## config.mk

```make
export PLATFORM = ihp-sg13g2
export DESIGN_NAME = vector_list_seq_flat
export DESIGN_NICKNAME = d
export VERILOG_FILES = /design/src/rtl/vector_pkg.sv /design/src/rtl/vector_list_seq_if.sv /design/src/rtl/vector_clamp.sv /design/src/rtl/vector_list_seq.sv /design/src/flat_wrapper.sv
export SDC_FILE = /design/constraint.sdc
export NUM_CORES = 1
export LEC_CHECK = 0
export ABC_AREA = 1
export BUFFER_PORTS_ARGS = -buffer_cell sg13g2_buf_2
export CORE_MARGIN = 20
export CORE_UTILIZATION = 37
export CTS_CLUSTER_SIZE = 7
export DETAILED_ROUTE_END_ITERATION = 6
export GPL_TIMING_DRIVEN = 0
export MAX_ROUTING_LAYER = Metal4
export PLACE_DENSITY_LB_ADDON = 0.3
export SYNTH_ARGS = -nofsm -noshare
export SYNTH_HDL_FRONTEND = slang
export SYNTH_SLANG_ARGS = --single-unit
```

## constraint.sdc

```tcl
create_clock -name clk -period 3.8 [get_ports clk]
set_input_delay 0.19 -clock clk [delete_from_list [all_inputs] [get_ports clk]]
set_output_delay 0.19 -clock clk [all_outputs]
set_load 0.005 [all_outputs]
```

## src/rtl/vector_pkg.sv

```systemverilog
// Shared definitions for the display-list sequencer: FSM state codes, entry-type
// encodings ({pos, line}) and the decoded vector entry record.
package vector_pkg;

  typedef logic [2:0] state_t;

  localparam state_t ST_IDLE     = 3'd0;
  localparam state_t ST_FETCH    = 3'd1;
  localparam state_t ST_DECODE   = 3'd2;
  localparam state_t ST_SEND     = 3'd3;
  localparam state_t ST_WAITBUSY = 3'd4;
  localparam state_t ST_WAITDONE = 3'd5;
  localparam state_t ST_ENDFRAME = 3'd6;

  localparam logic [1:0] ENT_NOP  = 2'b00;
  localparam logic [1:0] ENT_DRAW = 2'b01;
  localparam logic [1:0] ENT_MOVE = 2'b10;
  localparam logic [1:0] ENT_END  = 2'b11;

  // Coordinates are carried at this width internally; IN_WIDTH must not exceed it.
  localparam int VEC_COORD_MAX_W = 16;

  typedef struct packed {
    logic [VEC_COORD_MAX_W-1:0] x;
    logic [VEC_COORD_MAX_W-1:0] y;
    logic                       line;
    logic                       pos;
  } vector_entry_t;

  function automatic logic [1:0] entry_type(input vector_entry_t e);
    return {e.pos, e.line};
  endfunction

endpackage

```

## src/rtl/vector_list_seq_if.sv

```systemverilog
// Bus between the sequencer, the vector RAM read port and the line drawer.
// master = sequencer side, slave = memory/drawer side.
interface vector_list_seq_if #(
  parameter int IN_WIDTH  = 8,
  parameter int ADR_WIDTH = 9,
  parameter int BANK_BITS = 1
);
  logic                       en;
  logic [BANK_BITS-1:0]       bank;
  logic [IN_WIDTH-1:0]        x;
  logic [IN_WIDTH-1:0]        y;
  logic                       line;
  logic                       pos;
  logic                       busy;
  logic                       done;
  logic [ADR_WIDTH-1:0]       adr;
  logic                       go;
  logic signed [IN_WIDTH:0]   stax;
  logic signed [IN_WIDTH:0]   stay;
  logic signed [IN_WIDTH:0]   endx;
  logic signed [IN_WIDTH:0]   endy;
  logic                       vector_reset;
  logic [15:0]                frame_count;

  modport master (
    input  en, bank, x, y, line, pos, busy, done,
    output adr, go, stax, stay, endx, endy, vector_reset, frame_count
  );

  modport slave (
    output en, bank, x, y, line, pos, busy, done,
    input  adr, go, stax, stay, endx, endy, vector_reset, frame_count
  );
endinterface

```

## src/rtl/vector_clamp.sv

```systemverilog
// Combinational saturation of one unsigned coordinate to [MIN_VAL, MAX_VAL].
module vector_clamp #(
  parameter int WIDTH   = 8,
  parameter int MIN_VAL = 0,
  parameter int MAX_VAL = 255
) (
  input  logic [WIDTH-1:0] din,
  output logic [WIDTH-1:0] dout
);
  localparam logic [WIDTH-1:0] LO = WIDTH'(MIN_VAL);
  localparam logic [WIDTH-1:0] HI = WIDTH'(MAX_VAL);

  always_comb begin
    dout = din;
    if (din <= LO)
      dout = LO;
    else if (din >= HI)
      dout = HI;
  end
endmodule

```

## src/rtl/vector_list_seq.sv

```systemverilog
// Display-list sequencer: walks vector RAM, decodes MOVE/DRAW/NOP/END and hands
// line endpoints to the drawer. Define VECTOR_CLAMP_EN to saturate coordinates.
module vector_list_seq
  import vector_pkg::*;
#(
  parameter int IN_WIDTH  = 8,
  parameter int OFF_WIDTH = 8,
  parameter int BANK_BITS = 1,
  parameter int RD_LAT    = 1,
  parameter int FRAME_MIN = 0,
  parameter int FRAME_MAX = 255
) (
  input logic             clk,
  input logic             rst,
  vector_list_seq_if.master bus
);
  localparam int ADR_WIDTH = BANK_BITS + OFF_WIDTH;
  localparam int WAIT_W    = $clog2(RD_LAT + 2);
  localparam logic [WAIT_W-1:0]    WAIT_LAST = WAIT_W'(RD_LAT);
  localparam logic [OFF_WIDTH-1:0] OFF_LAST  = {OFF_WIDTH{1'b1}};

  state_t                     state_q, state_d;
  logic [OFF_WIDTH-1:0]       offset_q, offset_d;
  logic [BANK_BITS-1:0]       bank_q, bank_d;
  logic [ADR_WIDTH-1:0]       adr_q, adr_d;
  logic [WAIT_W-1:0]          wait_q, wait_d;
  vector_entry_t              entry_q, entry_d;
  logic [VEC_COORD_MAX_W-1:0] cur_x_q, cur_x_d, cur_y_q, cur_y_d;
  logic [IN_WIDTH-1:0]        stax_q, stax_d, stay_q, stay_d;
  logic [IN_WIDTH-1:0]        endx_q, endx_d, endy_q, endy_d;
  logic                       go_q, go_d;
  logic                       vr_q, vr_d;
  logic [15:0]                frame_q, frame_d;
  logic                       advance;
  logic                       finish;
  logic [IN_WIDTH-1:0]        samp_x, samp_y;

`ifdef VECTOR_CLAMP_EN
  vector_clamp #(.WIDTH(IN_WIDTH), .MIN_VAL(FRAME_MIN), .MAX_VAL(FRAME_MAX)) u_clamp_x (
    .din  (bus.x),
    .dout (samp_x)
  );
  vector_clamp #(.WIDTH(IN_WIDTH), .MIN_VAL(FRAME_MIN), .MAX_VAL(FRAME_MAX)) u_clamp_y (
    .din  (bus.y),
    .dout (samp_y)
  );
`else
  assign samp_x = bus.x;
  assign samp_y = bus.y;
  // Clamp bounds only matter when clamping is built in.
  if (FRAME_MIN > FRAME_MAX) begin : g_unused_bounds
  end
`endif

  always_comb begin
    state_d  = state_q;
    offset_d = offset_q;
    bank_d   = bank_q;
    adr_d    = adr_q;
    wait_d   = wait_q;
    entry_d  = entry_q;
    cur_x_d  = cur_x_q;
    cur_y_d  = cur_y_q;
    stax_d   = stax_q;
    stay_d   = stay_q;
    endx_d   = endx_q;
    endy_d   = endy_q;
    frame_d  = frame_q;
    go_d     = 1'b0;
    vr_d     = 1'b0;
    advance  = 1'b0;
    finish   = 1'b0;

    case (state_q)
      ST_IDLE, ST_ENDFRAME: begin
        if (bus.en) begin
          bank_d   = bus.bank;
          offset_d = '0;
          adr_d    = {bus.bank, {OFF_WIDTH{1'b0}}};
          wait_d   = '0;
          state_d  = ST_FETCH;
        end else begin
          state_d  = ST_IDLE;
        end
      end
      ST_FETCH: begin
        if (wait_q == WAIT_LAST) begin
          entry_d.x    = VEC_COORD_MAX_W'(samp_x);
          entry_d.y    = VEC_COORD_MAX_W'(samp_y);
          entry_d.line = bus.line;
          entry_d.pos  = bus.pos;
          state_d      = ST_DECODE;
        end else begin
          wait_d = wait_q + 1'b1;
        end
      end
      ST_DECODE: begin
        case (entry_type(entry_q))
          ENT_DRAW: begin
            stax_d  = cur_x_q[IN_WIDTH-1:0];
            stay_d  = cur_y_q[IN_WIDTH-1:0];
            endx_d  = entry_q.x[IN_WIDTH-1:0];
            endy_d  = entry_q.y[IN_WIDTH-1:0];
            cur_x_d = entry_q.x;
            cur_y_d = entry_q.y;
            // A zero-length line never reaches the drawer.
            if ((cur_x_q == entry_q.x) && (cur_y_q == entry_q.y)) begin
              advance = 1'b1;
            end else begin
              go_d    = 1'b1;
              state_d = ST_SEND;
            end
          end
          ENT_MOVE: begin
            cur_x_d = entry_q.x;
            cur_y_d = entry_q.y;
            advance = 1'b1;
          end
          ENT_END:  finish  = 1'b1;
          default:  advance = 1'b1;
        endcase
      end
      ST_SEND:     state_d = ST_WAITBUSY;
      ST_WAITBUSY: begin
        if (bus.done)
          advance = 1'b1;
        else if (bus.busy)
          state_d = ST_WAITDONE;
      end
      ST_WAITDONE: begin
        if (bus.done)
          advance = 1'b1;
      end
      default:     state_d = ST_IDLE;
    endcase

    // The last slot of a list ends the frame even without an END entry.
    if (advance) begin
      if (offset_q == OFF_LAST) begin
        finish = 1'b1;
      end else begin
        offset_d = offset_q + 1'b1;
        adr_d    = {bank_q, offset_q + 1'b1};
        wait_d   = '0;
        state_d  = ST_FETCH;
      end
    end

    if (finish) begin
      vr_d    = 1'b1;
      frame_d = frame_q + 16'd1;
      state_d = ST_ENDFRAME;
    end
  end

  always_ff @(posedge clk) begin
    if (rst) begin
      state_q  <= ST_IDLE;
      offset_q <= '0;
      bank_q   <= '0;
      adr_q    <= '0;
      wait_q   <= '0;
      entry_q  <= '0;
      cur_x_q  <= '0;
      cur_y_q  <= '0;
      stax_q   <= '0;
      stay_q   <= '0;
      endx_q   <= '0;
      endy_q   <= '0;
      go_q     <= 1'b0;
      vr_q     <= 1'b0;
      frame_q  <= '0;
    end else begin
      state_q  <= state_d;
      offset_q <= offset_d;
      bank_q   <= bank_d;
      adr_q    <= adr_d;
      wait_q   <= wait_d;
      entry_q  <= entry_d;
      cur_x_q  <= cur_x_d;
      cur_y_q  <= cur_y_d;
      stax_q   <= stax_d;
      stay_q   <= stay_d;
      endx_q   <= endx_d;
      endy_q   <= endy_d;
      go_q     <= go_d;
      vr_q     <= vr_d;
      frame_q  <= frame_d;
    end
  end

  assign bus.adr          = adr_q;
  assign bus.go           = go_q;
  assign bus.stax         = {1'b0, stax_q};
  assign bus.stay         = {1'b0, stay_q};
  assign bus.endx         = {1'b0, endx_q};
  assign bus.endy         = {1'b0, endy_q};
  assign bus.vector_reset = vr_q;
  assign bus.frame_count  = frame_q;

endmodule

```

## src/flat_wrapper.sv

```systemverilog
// flat-port wrapper written by rule: the top's interface ports become plain ports
module vector_list_seq_flat import vector_pkg::*;
#(
  parameter int IN_WIDTH  = 8,
  parameter int OFF_WIDTH = 8,
  parameter int BANK_BITS = 1,
  parameter int RD_LAT    = 1,
  parameter int FRAME_MIN = 0,
  parameter int FRAME_MAX = 255
)
  (clk, rst, bus_en, bus_bank, bus_x, bus_y, bus_line, bus_pos, bus_busy, bus_done, bus_adr, bus_go, bus_stax, bus_stay, bus_endx, bus_endy, bus_vector_reset, bus_frame_count);
  vector_list_seq_if #(.IN_WIDTH(IN_WIDTH), .ADR_WIDTH((BANK_BITS + OFF_WIDTH)), .BANK_BITS(BANK_BITS)) bus_i ();
  input logic clk;
  input logic rst;
  input wire logic [$bits(bus_i.en)-1:0] bus_en;
  input wire logic [$bits(bus_i.bank)-1:0] bus_bank;
  input wire logic [$bits(bus_i.x)-1:0] bus_x;
  input wire logic [$bits(bus_i.y)-1:0] bus_y;
  input wire logic [$bits(bus_i.line)-1:0] bus_line;
  input wire logic [$bits(bus_i.pos)-1:0] bus_pos;
  input wire logic [$bits(bus_i.busy)-1:0] bus_busy;
  input wire logic [$bits(bus_i.done)-1:0] bus_done;
  output wire logic [$bits(bus_i.adr)-1:0] bus_adr;
  output wire logic [$bits(bus_i.go)-1:0] bus_go;
  output wire logic [$bits(bus_i.stax)-1:0] bus_stax;
  output wire logic [$bits(bus_i.stay)-1:0] bus_stay;
  output wire logic [$bits(bus_i.endx)-1:0] bus_endx;
  output wire logic [$bits(bus_i.endy)-1:0] bus_endy;
  output wire logic [$bits(bus_i.vector_reset)-1:0] bus_vector_reset;
  output wire logic [$bits(bus_i.frame_count)-1:0] bus_frame_count;
  assign bus_i.en = bus_en;
  assign bus_i.bank = bus_bank;
  assign bus_i.x = bus_x;
  assign bus_i.y = bus_y;
  assign bus_i.line = bus_line;
  assign bus_i.pos = bus_pos;
  assign bus_i.busy = bus_busy;
  assign bus_i.done = bus_done;
  assign bus_adr = bus_i.adr;
  assign bus_go = bus_i.go;
  assign bus_stax = bus_i.stax;
  assign bus_stay = bus_i.stay;
  assign bus_endx = bus_i.endx;
  assign bus_endy = bus_i.endy;
  assign bus_vector_reset = bus_i.vector_reset;
  assign bus_frame_count = bus_i.frame_count;
  vector_list_seq #(.IN_WIDTH(IN_WIDTH), .OFF_WIDTH(OFF_WIDTH), .BANK_BITS(BANK_BITS), .RD_LAT(RD_LAT), .FRAME_MIN(FRAME_MIN), .FRAME_MAX(FRAME_MAX)) u_core (.clk(clk), .rst(rst), .bus(bus_i));
endmodule
```

==> results of run 1 <==
==> worst max-delay path, cell delays in order (launching register included) <==
cell and delay, ns:
dfrbpq_1 0.26, xnor2_1 0.13, nand4_1 0.13, nor2_1 0.09
nand2_1 0.10, nand2_1 0.05, nand2_1 0.08, nand2_2 0.10
nand2_1 0.09, nand2_2 0.06, buf_8 0.08, buf_1 0.19
buf_8 0.13, buf_1 0.16, nand2_1 0.09, a21oi_1 0.09
==> state kept, by name, summed over array words and instances (netlist names) <==
name,count
u_core.entry_q,18
u_core.bus.frame_count,16
u_core.bus.adr,9
u_core.cur_x_q,8
u_core.cur_y_q,8
u_core.endx_q,8
u_core.endy_q,8
u_core.offset_q,8
u_core.stax_q,8
u_core.stay_q,8
u_core.state_q,3
u_core.wait_q,2
u_core.bank_q,1
u_core.bus.go,1
u_core.bus.vector_reset,1
==> path summary, 6_finish.rpt <==
| path | startpoint | endpoint | slack [ns] | depth (start not counted) |
|---|---|---|---|---|
| worst max-delay path | u_core.entry_q[19]$_SDFFE_PP0P_ | u_core.bus.frame_count[13]$_SDFFE_PP0P_ | 1.86 | 15 |
| worst min-delay path | bus_x[3] | u_core.entry_q[21]$_SDFFE_PP0P_ | 0.05 | 3 |
| worst max register to register | u_core.entry_q[19]$_SDFFE_PP0P_ | u_core.bus.frame_count[13]$_SDFFE_PP0P_ | 1.86 | 15 |
| worst min register to register | u_core.stax_q[4]$_SDFFE_PP0P_ | u_core.stax_q[4]$_SDFFE_PP0P_ | 0.28 | 2 |
==> synthesized netlist by cell type (5+ instances only) <==
cell	number	area, µm²
dfrbpq_1	107	5242
a21oi_1	100	907.2
inv_1	98	533.4
o21ai_1	76	689.5
nand2_1	55	399.2
buf_1	31	225.0
nor2_1	31	225.0
xnor2_1	26	377.4
nand3_1	22	199.6
inv_2	7	50.80
nand2_2	6	65.32
nor2_2	5	54.43
nor3_1	5	45.36
==> power by group through the flow <==
stage	logic, mW	registers (mW)	clock network [mW]
after CTS	0.108	1.56	0.982
after detailed placement	0.108	1.58	0
after global routing	0.125	1.57	1.02
after floorplan	0.0724	1.57	0
after global placement	0.102	1.58	0
final	0.109	1.56	0.959
==> area by class of cell <==
type / count / area (µm²)
Inverter: 105 / 584.2
Multi-Input combinational cell: 346 / 3215
Clock inverter: 5 / 27.22
Fill cell: 1446 / 12680
Buffer: 37 / 342.9
Tie cell: 111 / 805.6
Clock buffer: 17 / 749.3
Sequential cell: 107 / 5242
Timing Repair Buffer: 114 / 976.1
==> cell families after synthesis <==
logic type | Yosys count
AO/OA/AOI/OAI | 180
buffers and inverters | 142
AND/OR/NAND/NOR | 137
flip-flops | 107
XOR/XNOR | 29
other | 2
==> per-layer routing <==
layer | GRT usage [%] | part of all wire (%)
Metal2 | 16.24 | 55
Metal3 | 10.23 | 43
Metal4 | 0 | 2.2
Metal5 | - | 0
==> impl_metrics.tcl, run 1 <==
set metrics [dict create \
    relSlewSlack_pct 85.20 \
    power_frac_seq_pct 59.4 \
    ioPinCount 87 \
    cts_tree "built" \
    placementRows 41 \
    drtIter0Drc 152 \
    worst_slack_ns 1.861 \
    cts_made_buffers 17 \
    die_h_um 199.4 \
    sw_frac_of_total_pct 15.50 \
    ys_seq_area_share_pct 55.77 \
    pwr-share-comb_pct 4.1 \
    dp.cells 820 \
    muxShareOfSynthArea_pct 0 \
    syn_inst 597 \
    gp_congestion 0.6284 \
    antenna_found_initial 0 \
    ant_nets 0 \
    drive_gt1_share_pct 15.32 \
    nNetsFinal 863 \
    finalHoldViolCount 0 \
    worst_slew_pin_slew_ns 0.3712 \
    cts_sinks 107 \
    grt_use_total_pct 8.947 \
    tapCellCount 0 \
    start_kind "flop" \
    path_max_fanout 8 \
    status "complete, but fails checks" \
    initial_core_util_pct 38.17 \
    hold_buffers 0 \
    ys_ff_latch 107 \
    io_buffers 82 \
    clock.fmax_mhz 515.6 \
    hold_ws_ns 0.05317 \
    synth_comb_area_leader "compound AO/OA/AOI/OAI gates" \
    drv_slew 0 \
    synth-compound-area-share_pct 17.59 \
    htreeDepth 4 \
    core-area_mm2 0.02462 \
    p_total_mw 2.633 \
    worstSetupPathType "flop to flop" \
    cts-root-buf "buf_8" \
    first_global_vias 4464 \
    netlist_area_mm2 0.009399 \
    p_leak_nw 850.2 \
    metal3_length_mm 7.972 \
    setup_viol 0 \
    die_area_mm2 0.03975 \
    final_util_pct 48.50 \
    gr-total-overflow 0 \
    tns_ns 0 \
    clk_pin_slew_ns 0.03 \
    fin_cells 842 \
    synth.avg_cell_area_um2 15.74 \
    synthXorXnorAreaFrac_pct 4.479 \
    route.detailed.drc 0 \
    routed-via-count 4247 \
    dpl_cell_area_mm2 0.01117 \
    endpoint_kind "flop" \
    cts_resized 0 \
    hp-class "input port to flop" \
    synthSimpleGateAreaFrac_pct 12.14 \
    grt_max_degree 17 \
    violations "fanout limit" \
    drtPass1Iterations 4 \
    clk_latency_ns 0.30 \
    wl_mm 18.57 \
    internal-power_mw 2.224 \
    dp_hpwl_mm 14.79 \
    place_ws_ns 1.843 \
    power.net_switching_mw 0.4080 \
    grt_first_pass_wirelength_mm 28.66 \
    synthFlopType "dfrbpq_1" \
    die_x_um 199.4 \
    yosysWarnings 1 \
    syn_to_final_growth_pct 27.07 \
    cts_setup_buffers 0 \
    vdd_drop_max_mv 3.685 \
    drv_fanout 1 \
    cap_violations 0 \
    via_per_inst 5.044 \
    finalCritPeriodShare_pct 51.04 \
    layout_common_cells "107 x dfrbpq_1, 107 x tiehi, 103 x inv_1" \
    synth_cell_type_count 27 \
    critical_path_arrival_ns 2.11 \
    design_area_mm2 0.01194 \
    p_per_area_mw_per_mm2 220.4 \
    finalClockSkew_ns 0.006645 \
    fin_crit_ns 1.939 \
    grt_setup_unrepaired "no" \
    wl_per_cell_um 22.06 \
    wl_metal4_um 400 \
    clkPwrFrac_pct 36.4 \
    cts.path.max_buffers 2 \
    metal2_length_mm 10.20 \
    required_ns 3.97 \
    diodes 0 \
]
No activity file was read; power rests on OpenSTA's default activity.
==> run 2: changes to the inputs <==
==> constraint.sdc (replaced) <==
create_clock -name clk -period 1.9 [get_ports clk]
set_input_delay 0.095 -clock clk [delete_from_list [all_inputs] [get_ports clk]]
set_output_delay 0.095 -clock clk [all_outputs]
set_load 0.005 [all_outputs]
==> run 2 against run 1 <==
The flow still finishes with violations (fanout limit). Combinational power is 120% higher. Clock power is 100% higher. Wire length is 1.1% higher. Critical endpoint unchanged. Largest cell class unchanged.
==> impl_metrics.tcl, run 2 (synthesis gave the netlist of run 1 again) <==
set metrics [dict create \
    seqCellArea_mm2 0.005245 \
    first_global_vias 4534 \
    grt_use_metal3_pct 10.27 \
    core-area_mm2 0.02462 \
    slowest_stage "dfrbpq_1" \
    grt_use_total_pct 9.026 \
    cpMostUsedCell "inv_2" \
    p_leak_nw 837.1 \
    top_register "u_core.entry_q" \
    gp_congestion 0.6284 \
    cts_sinks 107 \
    final_util_pct 49.86 \
    drive_gt1_share_pct 15.64 \
    cap_violations 0 \
    wl_per_cell_um 21.75 \
    cts.path.max_buffers 2 \
    ant_nets 0 \
    drtPass1Iterations 4 \
    vdd_drop_max_mv 7.369 \
    multi_input_area_mm2 0.003215 \
    cts-root-buf "buf_8" \
    drtIter0Drc 186 \
    diodes 0 \
    htreeDepth 4 \
    fin_crit_ns 1.725 \
    final_common_cell "tiehi" \
    endpoint_kind "flop" \
    ioPinCount 87 \
    grt_setup_unrepaired "no" \
    clk_latency_ns 0.30 \
    layout_common_cells "107 x tiehi, 105 x dfrbpq_1, 103 x inv_1" \
    p_per_area_mw_per_mm2 430.9 \
    status "complete, but fails checks" \
    gr-total-overflow 0 \
    routed-via-count 4351 \
    largest_reg_flops 18 \
    die_h_um 199.4 \
    grt-busiest-layer "Metal2" \
    setup_viol 0 \
    critical_path_arrival_ns 1.90 \
    worstSetupPathType "flop to flop" \
    max_stage_delay_ns 0.21 \
    fillers 1424 \
    metal2_length_mm 10.23 \
    nNetsFinal 884 \
    grt_first_pass_wirelength_mm 29.00 \
    finalClockSkew_ns 0.007526 \
    dp_hpwl_mm 14.79 \
    antenna_found_initial 0 \
    die_area_mm2 0.03975 \
    worst_slack_ns 0.1750 \
    relSlewSlack_pct 84.69 \
    start_kind "flop" \
    required_ns 2.07 \
    violations "fanout limit" \
    place_ws_ns -0.05655 \
    grtUsagemetal2_pct 16.45 \
    via_per_inst 5.042 \
    syn_to_final_growth_pct 30.64 \
    path_max_fanout 8 \
    drv_fanout 1 \
    wl_mm 18.77 \
    route.detailed.drc 0 \
    io_buffers 82 \
    wl_metal4_um 536 \
    worst_slew_pin_slew_ns 0.3838 \
    crit_chain "nand2_2 > nor2_1 > inv_2 > nor2_2 > inv_2 > nor2_2 > inv_2 > nor2_1 > inv_2 > nor2_2 > inv_2 > nor2_2 > nand2_1 > nand2_2 > buf_8 > buf_2 > buf_8 > buf_2 > nand2_1 > a21oi_1" \
    finalHoldViolCount 0 \
    hp-class "input port to flop" \
    grt_max_degree 17 \
    grt_use_metal4_pct 0 \
    tapCellCount 0 \
    metal3_length_mm 8.011 \
    die_x_um 199.4 \
    clk_pin_slew_ns 0.03 \
    drv_slew 0 \
    cts_tree "built" \
    finalCritPeriodShare_pct 90.79 \
    cts_made_buffers 17 \
    placementRows 41 \
    clock.fmax_mhz 579.7 \
    initial_core_util_pct 38.17 \
]
## run 2: cell types whose count changed in the layout (fill, tap and decap cells not counted)
cell / before / now
buf_1: 63 / 61
buf_2: 83 / 87
dfrbpq_1: 107 / 105
dfrbpq_2: 0 / 2
dlygate4sd3_1: 0 / 19
## run 2: where the power goes
| group | internal [mW] | switching [mW] |
|---|---|---|
| Sequential | 3.10 | 0.0268 |
| Combinational | 0.0983 | 0.146 |
| Clock | 1.27 | 0.646 |
## run 2: what timing repair did
action                                  in CTS  in global routing
setup buffers                                0                  2
endpoints found under the hold margin       19                  0
gates resized for setup                      1                  5
hold buffers                                19                  0
pin swaps                                    0                  1
endpoints found under the setup margin       8                 16
## run 2: final timing paths
check                                                                to  slack (ns)  depth (start not counted)                     startpoint
worst min register to register            u_core.stax_q[4]$_SDFFE_PP0P_        0.28                          2  u_core.stax_q[4]$_SDFFE_PP0P_
worst max register to register  u_core.bus.frame_count[13]$_SDFFE_PP0P_        0.17                         20  u_core.offset_q[0]$_SDFF_PP0_
worst max-delay path            u_core.bus.frame_count[13]$_SDFFE_PP0P_        0.17                         20  u_core.offset_q[0]$_SDFF_PP0_
worst min-delay path                       u_core.bus.adr[0]$_SDFF_PP0_        0.06                          3                            rst
## run 2: routing by layer
layer	up-vias	part of all wire (%)
Metal5	-	0
Metal4	0	2.9
Metal3	82	43
Metal2	1852	54
Metal1	2417	-
## run 2: through the flow
stage / area [µm²] / power, mW / hold slack, ns / cells / TNS (ns)
6_report: 12280 / 5.291 / 0.05516 / 863 / 0
2_1_floorplan: 10190 / 3.293 / 0.1945 / 706 / 0
5_1_grt: 12280 / 5.452 / 0.04935 / 863 / 0
3_5_place_dp: 11170 / 3.374 / 0.2620 / 820 / -0.2586
4_1_cts: 12250 / 5.334 / 0.05227 / 861 / 0
3_3_place_gp: 10930 / 3.361 / 0.2618 / 788 / 0
## run 2: final cells by class
class | instances | share of cell area (%)
buffer | 37 | 2.793
clock buffer | 17 | 6.103
clock inverter | 5 | 0.2217
inverter | 105 | 4.758
multi-input combinational | 346 | 26.19
sequential | 107 | 42.72
tie | 111 | 6.561
timing repair buffer | 135 | 10.65
## run 2: critical path, delay by kind of cell, from the launching register on
kind            cells  cell delay [ns]
compound gates      1             0.08
simple gates       10             0.65
flops               1             0.21
buf+inv             9             0.65
==> run 3: changes to the inputs <==
--- a/config.mk
+++ b/config.mk
@@ -7,6 +7,8 @@
 export LEC_CHECK = 0
 export ABC_AREA = 1
 export BUFFER_PORTS_ARGS = -buffer_cell sg13g2_buf_2
+export CELL_PAD_IN_SITES_DETAIL_PLACEMENT = 2
+export CELL_PAD_IN_SITES_GLOBAL_PLACEMENT = 2
 export CORE_MARGIN = 20
 export CORE_UTILIZATION = 37
 export CTS_CLUSTER_SIZE = 7
==> run 3 against run 2 <==
The run still ends with fanout limit unresolved. Final cell count up 0.12%. Flip-flop and latch count unchanged. Sequential power about the same. Largest power group unchanged.
==> impl_metrics.tcl, run 3 (synthesis gave the netlist of run 1 again) <==
set metrics [dict create \
    finalClockSkew_ns 0.005398 \
    start_kind "flop" \
    clkPwrFrac_pct 36.1 \
    route.detailed.drc 0 \
    ant_nets 0 \
    drv_fanout 1 \
    endpoint_kind "flop" \
    sw_frac_of_total_pct 15.87 \
    clk_latency_ns 0.30 \
    clock.fmax_mhz 561.0 \
    drive_gt1_share_pct 15.86 \
    relSlewSlack_pct 85.17 \
    antenna_found_initial 0 \
    worst_slew_pin_slew_ns 0.3719 \
    hp-class "input port to flop" \
    wl_metal4_um 602 \
    nNetsFinal 885 \
    finalCritPeriodShare_pct 93.81 \
    drtIter0Drc 175 \
    fin_cells 864 \
    critical_path_arrival_ns 1.95 \
    dp.cells 820 \
    cts-root-buf "buf_8" \
    io_buffers 82 \
    tapCellCount 0 \
    final_common_cell "tiehi" \
    placementRows 41 \
    internal-power_mw 4.471 \
    status "complete, but fails checks" \
    setup_viol 0 \
    cts.path.max_buffers 2 \
    diodes 0 \
    wl_per_cell_um 26.43 \
    clk_pin_slew_ns 0.03 \
    pwr-share-comb_pct 5.0 \
    metal3_length_mm 8.616 \
    crit_family "simple AND/OR/NAND/NOR gates" \
    fin_crit_ns 1.782 \
    grt_max_degree 17 \
    die_area_mm2 0.03975 \
    violations "fanout limit" \
    finalHoldViolCount 0 \
    grt_use_total_pct 10.94 \
    syn_to_final_growth_pct 30.93 \
    path_max_fanout 8 \
    cts_made_buffers 17 \
    dpl_cell_area_mm2 0.01117 \
    design_area_mm2 0.01231 \
    ioPinCount 87 \
    gp_congestion 0.6130 \
    p_total_mw 5.316 \
    wl_mm 22.84 \
    grt_first_pass_wirelength_mm 35.71 \
    p_leak_nw 814.2 \
    die_x_um 199.4 \
    p_per_area_mw_per_mm2 432.0 \
    vdd_drop_max_mv 11.37 \
    cts_sinks 107 \
    dp_hpwl_mm 18.19 \
    fillers 1599 \
    die_h_um 199.4 \
    drtPass1Iterations 4 \
    largest_reg_flops 18 \
    worstSetupPathType "flop to flop" \
    grt_setup_unrepaired "no" \
    htreeDepth 4 \
    layout_common_cells "107 x tiehi, 104 x dfrbpq_1, 103 x inv_1" \
    crit_chain "xnor2_1 > nand4_1 > nor2_1 > nand2_1 > nand2_1 > nand2_1 > nand2_2 > buf_1 > nand2_1 > buf_8 > buf_4 > buf_8 > buf_2 > o21ai_1 > a21oi_1" \
    cts_tree "built" \
    initial_core_util_pct 38.17 \
    cp_num_buf_inv 5 \
    via_per_inst 5.190 \
    worst_slack_ns 0.1175 \
    power_frac_seq_pct 58.9 \
    cpMostUsedCell "nand2_1" \
    top_register "u_core.entry_q" \
    cap_violations 0 \
    required_ns 2.07 \
    max_stage_delay_ns 0.22 \
    first_global_vias 5062 \
    drv_slew 0 \
    metal2_length_mm 13.62 \
    slowest_stage "dfrbpq_2" \
    place_ws_ns -0.1458 \
    gr-total-overflow 0 \
    routed-via-count 4484 \
    core-area_mm2 0.02462 \
    power.net_switching_mw 0.8436 \
]
==> run 3: cell count changes in the layout (fill, tap and decap cells not counted), sizes merged <==
| cell | delta |
|---|---|
| buf | +1 |
==> run 3: path summary, 6_finish.rpt <==
check             slack, ns  cells past startpoint                       endpoint                       startpoint
setup / recovery       0.12                     15  u_core.offset_q[3]$_SDFF_PP0_  u_core.entry_q[23]$_SDFFE_PP0P_
hold reg to reg        0.29                      2  u_core.stay_q[0]$_SDFFE_PP0P_    u_core.stay_q[0]$_SDFFE_PP0P_
hold / removal         0.08                      3  u_core.offset_q[7]$_SDFF_PP0_                              rst
setup reg to reg       0.12                     15  u_core.offset_q[3]$_SDFF_PP0_  u_core.entry_q[23]$_SDFFE_PP0P_
==> run 3: power by group through the flow <==
stage	logic (mW)	registers [mW]	clock network [mW]
after floorplan	0.145	3.15	0
after global placement	0.204	3.16	0
after detailed placement	0.229	3.16	0
after CTS	0.256	3.13	1.96
after global routing	0.296	3.13	2.06
final	0.264	3.13	1.92
==> run 3: timing repair <==
action                                  4_1_cts  5_1_grt
hold buffers                                 19        0
pin swaps                                     2        3
endpoints found under the setup margin       16       17
gates resized for setup                       4        7
setup buffers                                 0        3
hold endpoints to repair                     19        0
==> run 3: worst register-to-register path: stages, from the launching register on <==
cell	delay [ns]
dfrbpq_2	0.22
xnor2_1	0.14
nand4_1	0.18
nor2_1	0.10
nand2_1	0.12
nand2_1	0.06
nand2_1	0.08
nand2_2	0.07
buf_1	0.08
nand2_1	0.07
buf_8	0.09
buf_4	0.10
buf_8	0.08
buf_2	0.12
o21ai_1	0.07
a21oi_1	0.08
==> run 3: routing by layer <==
| metal | global-route usage [%] | up-vias | share of wire [%] |
|---|---|---|---|
| Metal5 | - | - | 0 |
| Metal2 | 21.72 | 2016 | 60 |
| Metal4 | 0.2701 | 0 | 2.6 |
| Metal1 | - | 2413 | - |
| Metal3 | 10.86 | 55 | 38 |
==> run 3: cell type report <==
type | count | area (µm²) | area share, %
sequential | 107 | 5247 | 42.64
multi-input combinational | 346 | 3215 | 26.13
timing repair buffer | 136 | 1334 | 10.84
tie | 111 | 805.6 | 6.547
clock buffer | 17 | 749.3 | 6.090
inverter | 105 | 584.2 | 4.748
buffer | 37 | 342.9 | 2.787
clock inverter | 5 | 27.22 | 0.2212
==> run 3: stage by stage <==
| step | hold slack, ns | setup TNS [ns] | utilization [%] |
|---|---|---|---|
| 2_1_floorplan | 0.1945 | 0 | - |
| 3_3_place_gp | 0.2648 | 0 | 44.40 |
| 3_5_place_dp | 0.2680 | -1.296 | 45.35 |
| 4_1_cts | 0.07713 | 0 | 49.79 |
| 5_1_grt | 0.06272 | 0 | 49.97 |
| 6_report | 0.08049 | 0 | 49.97 |
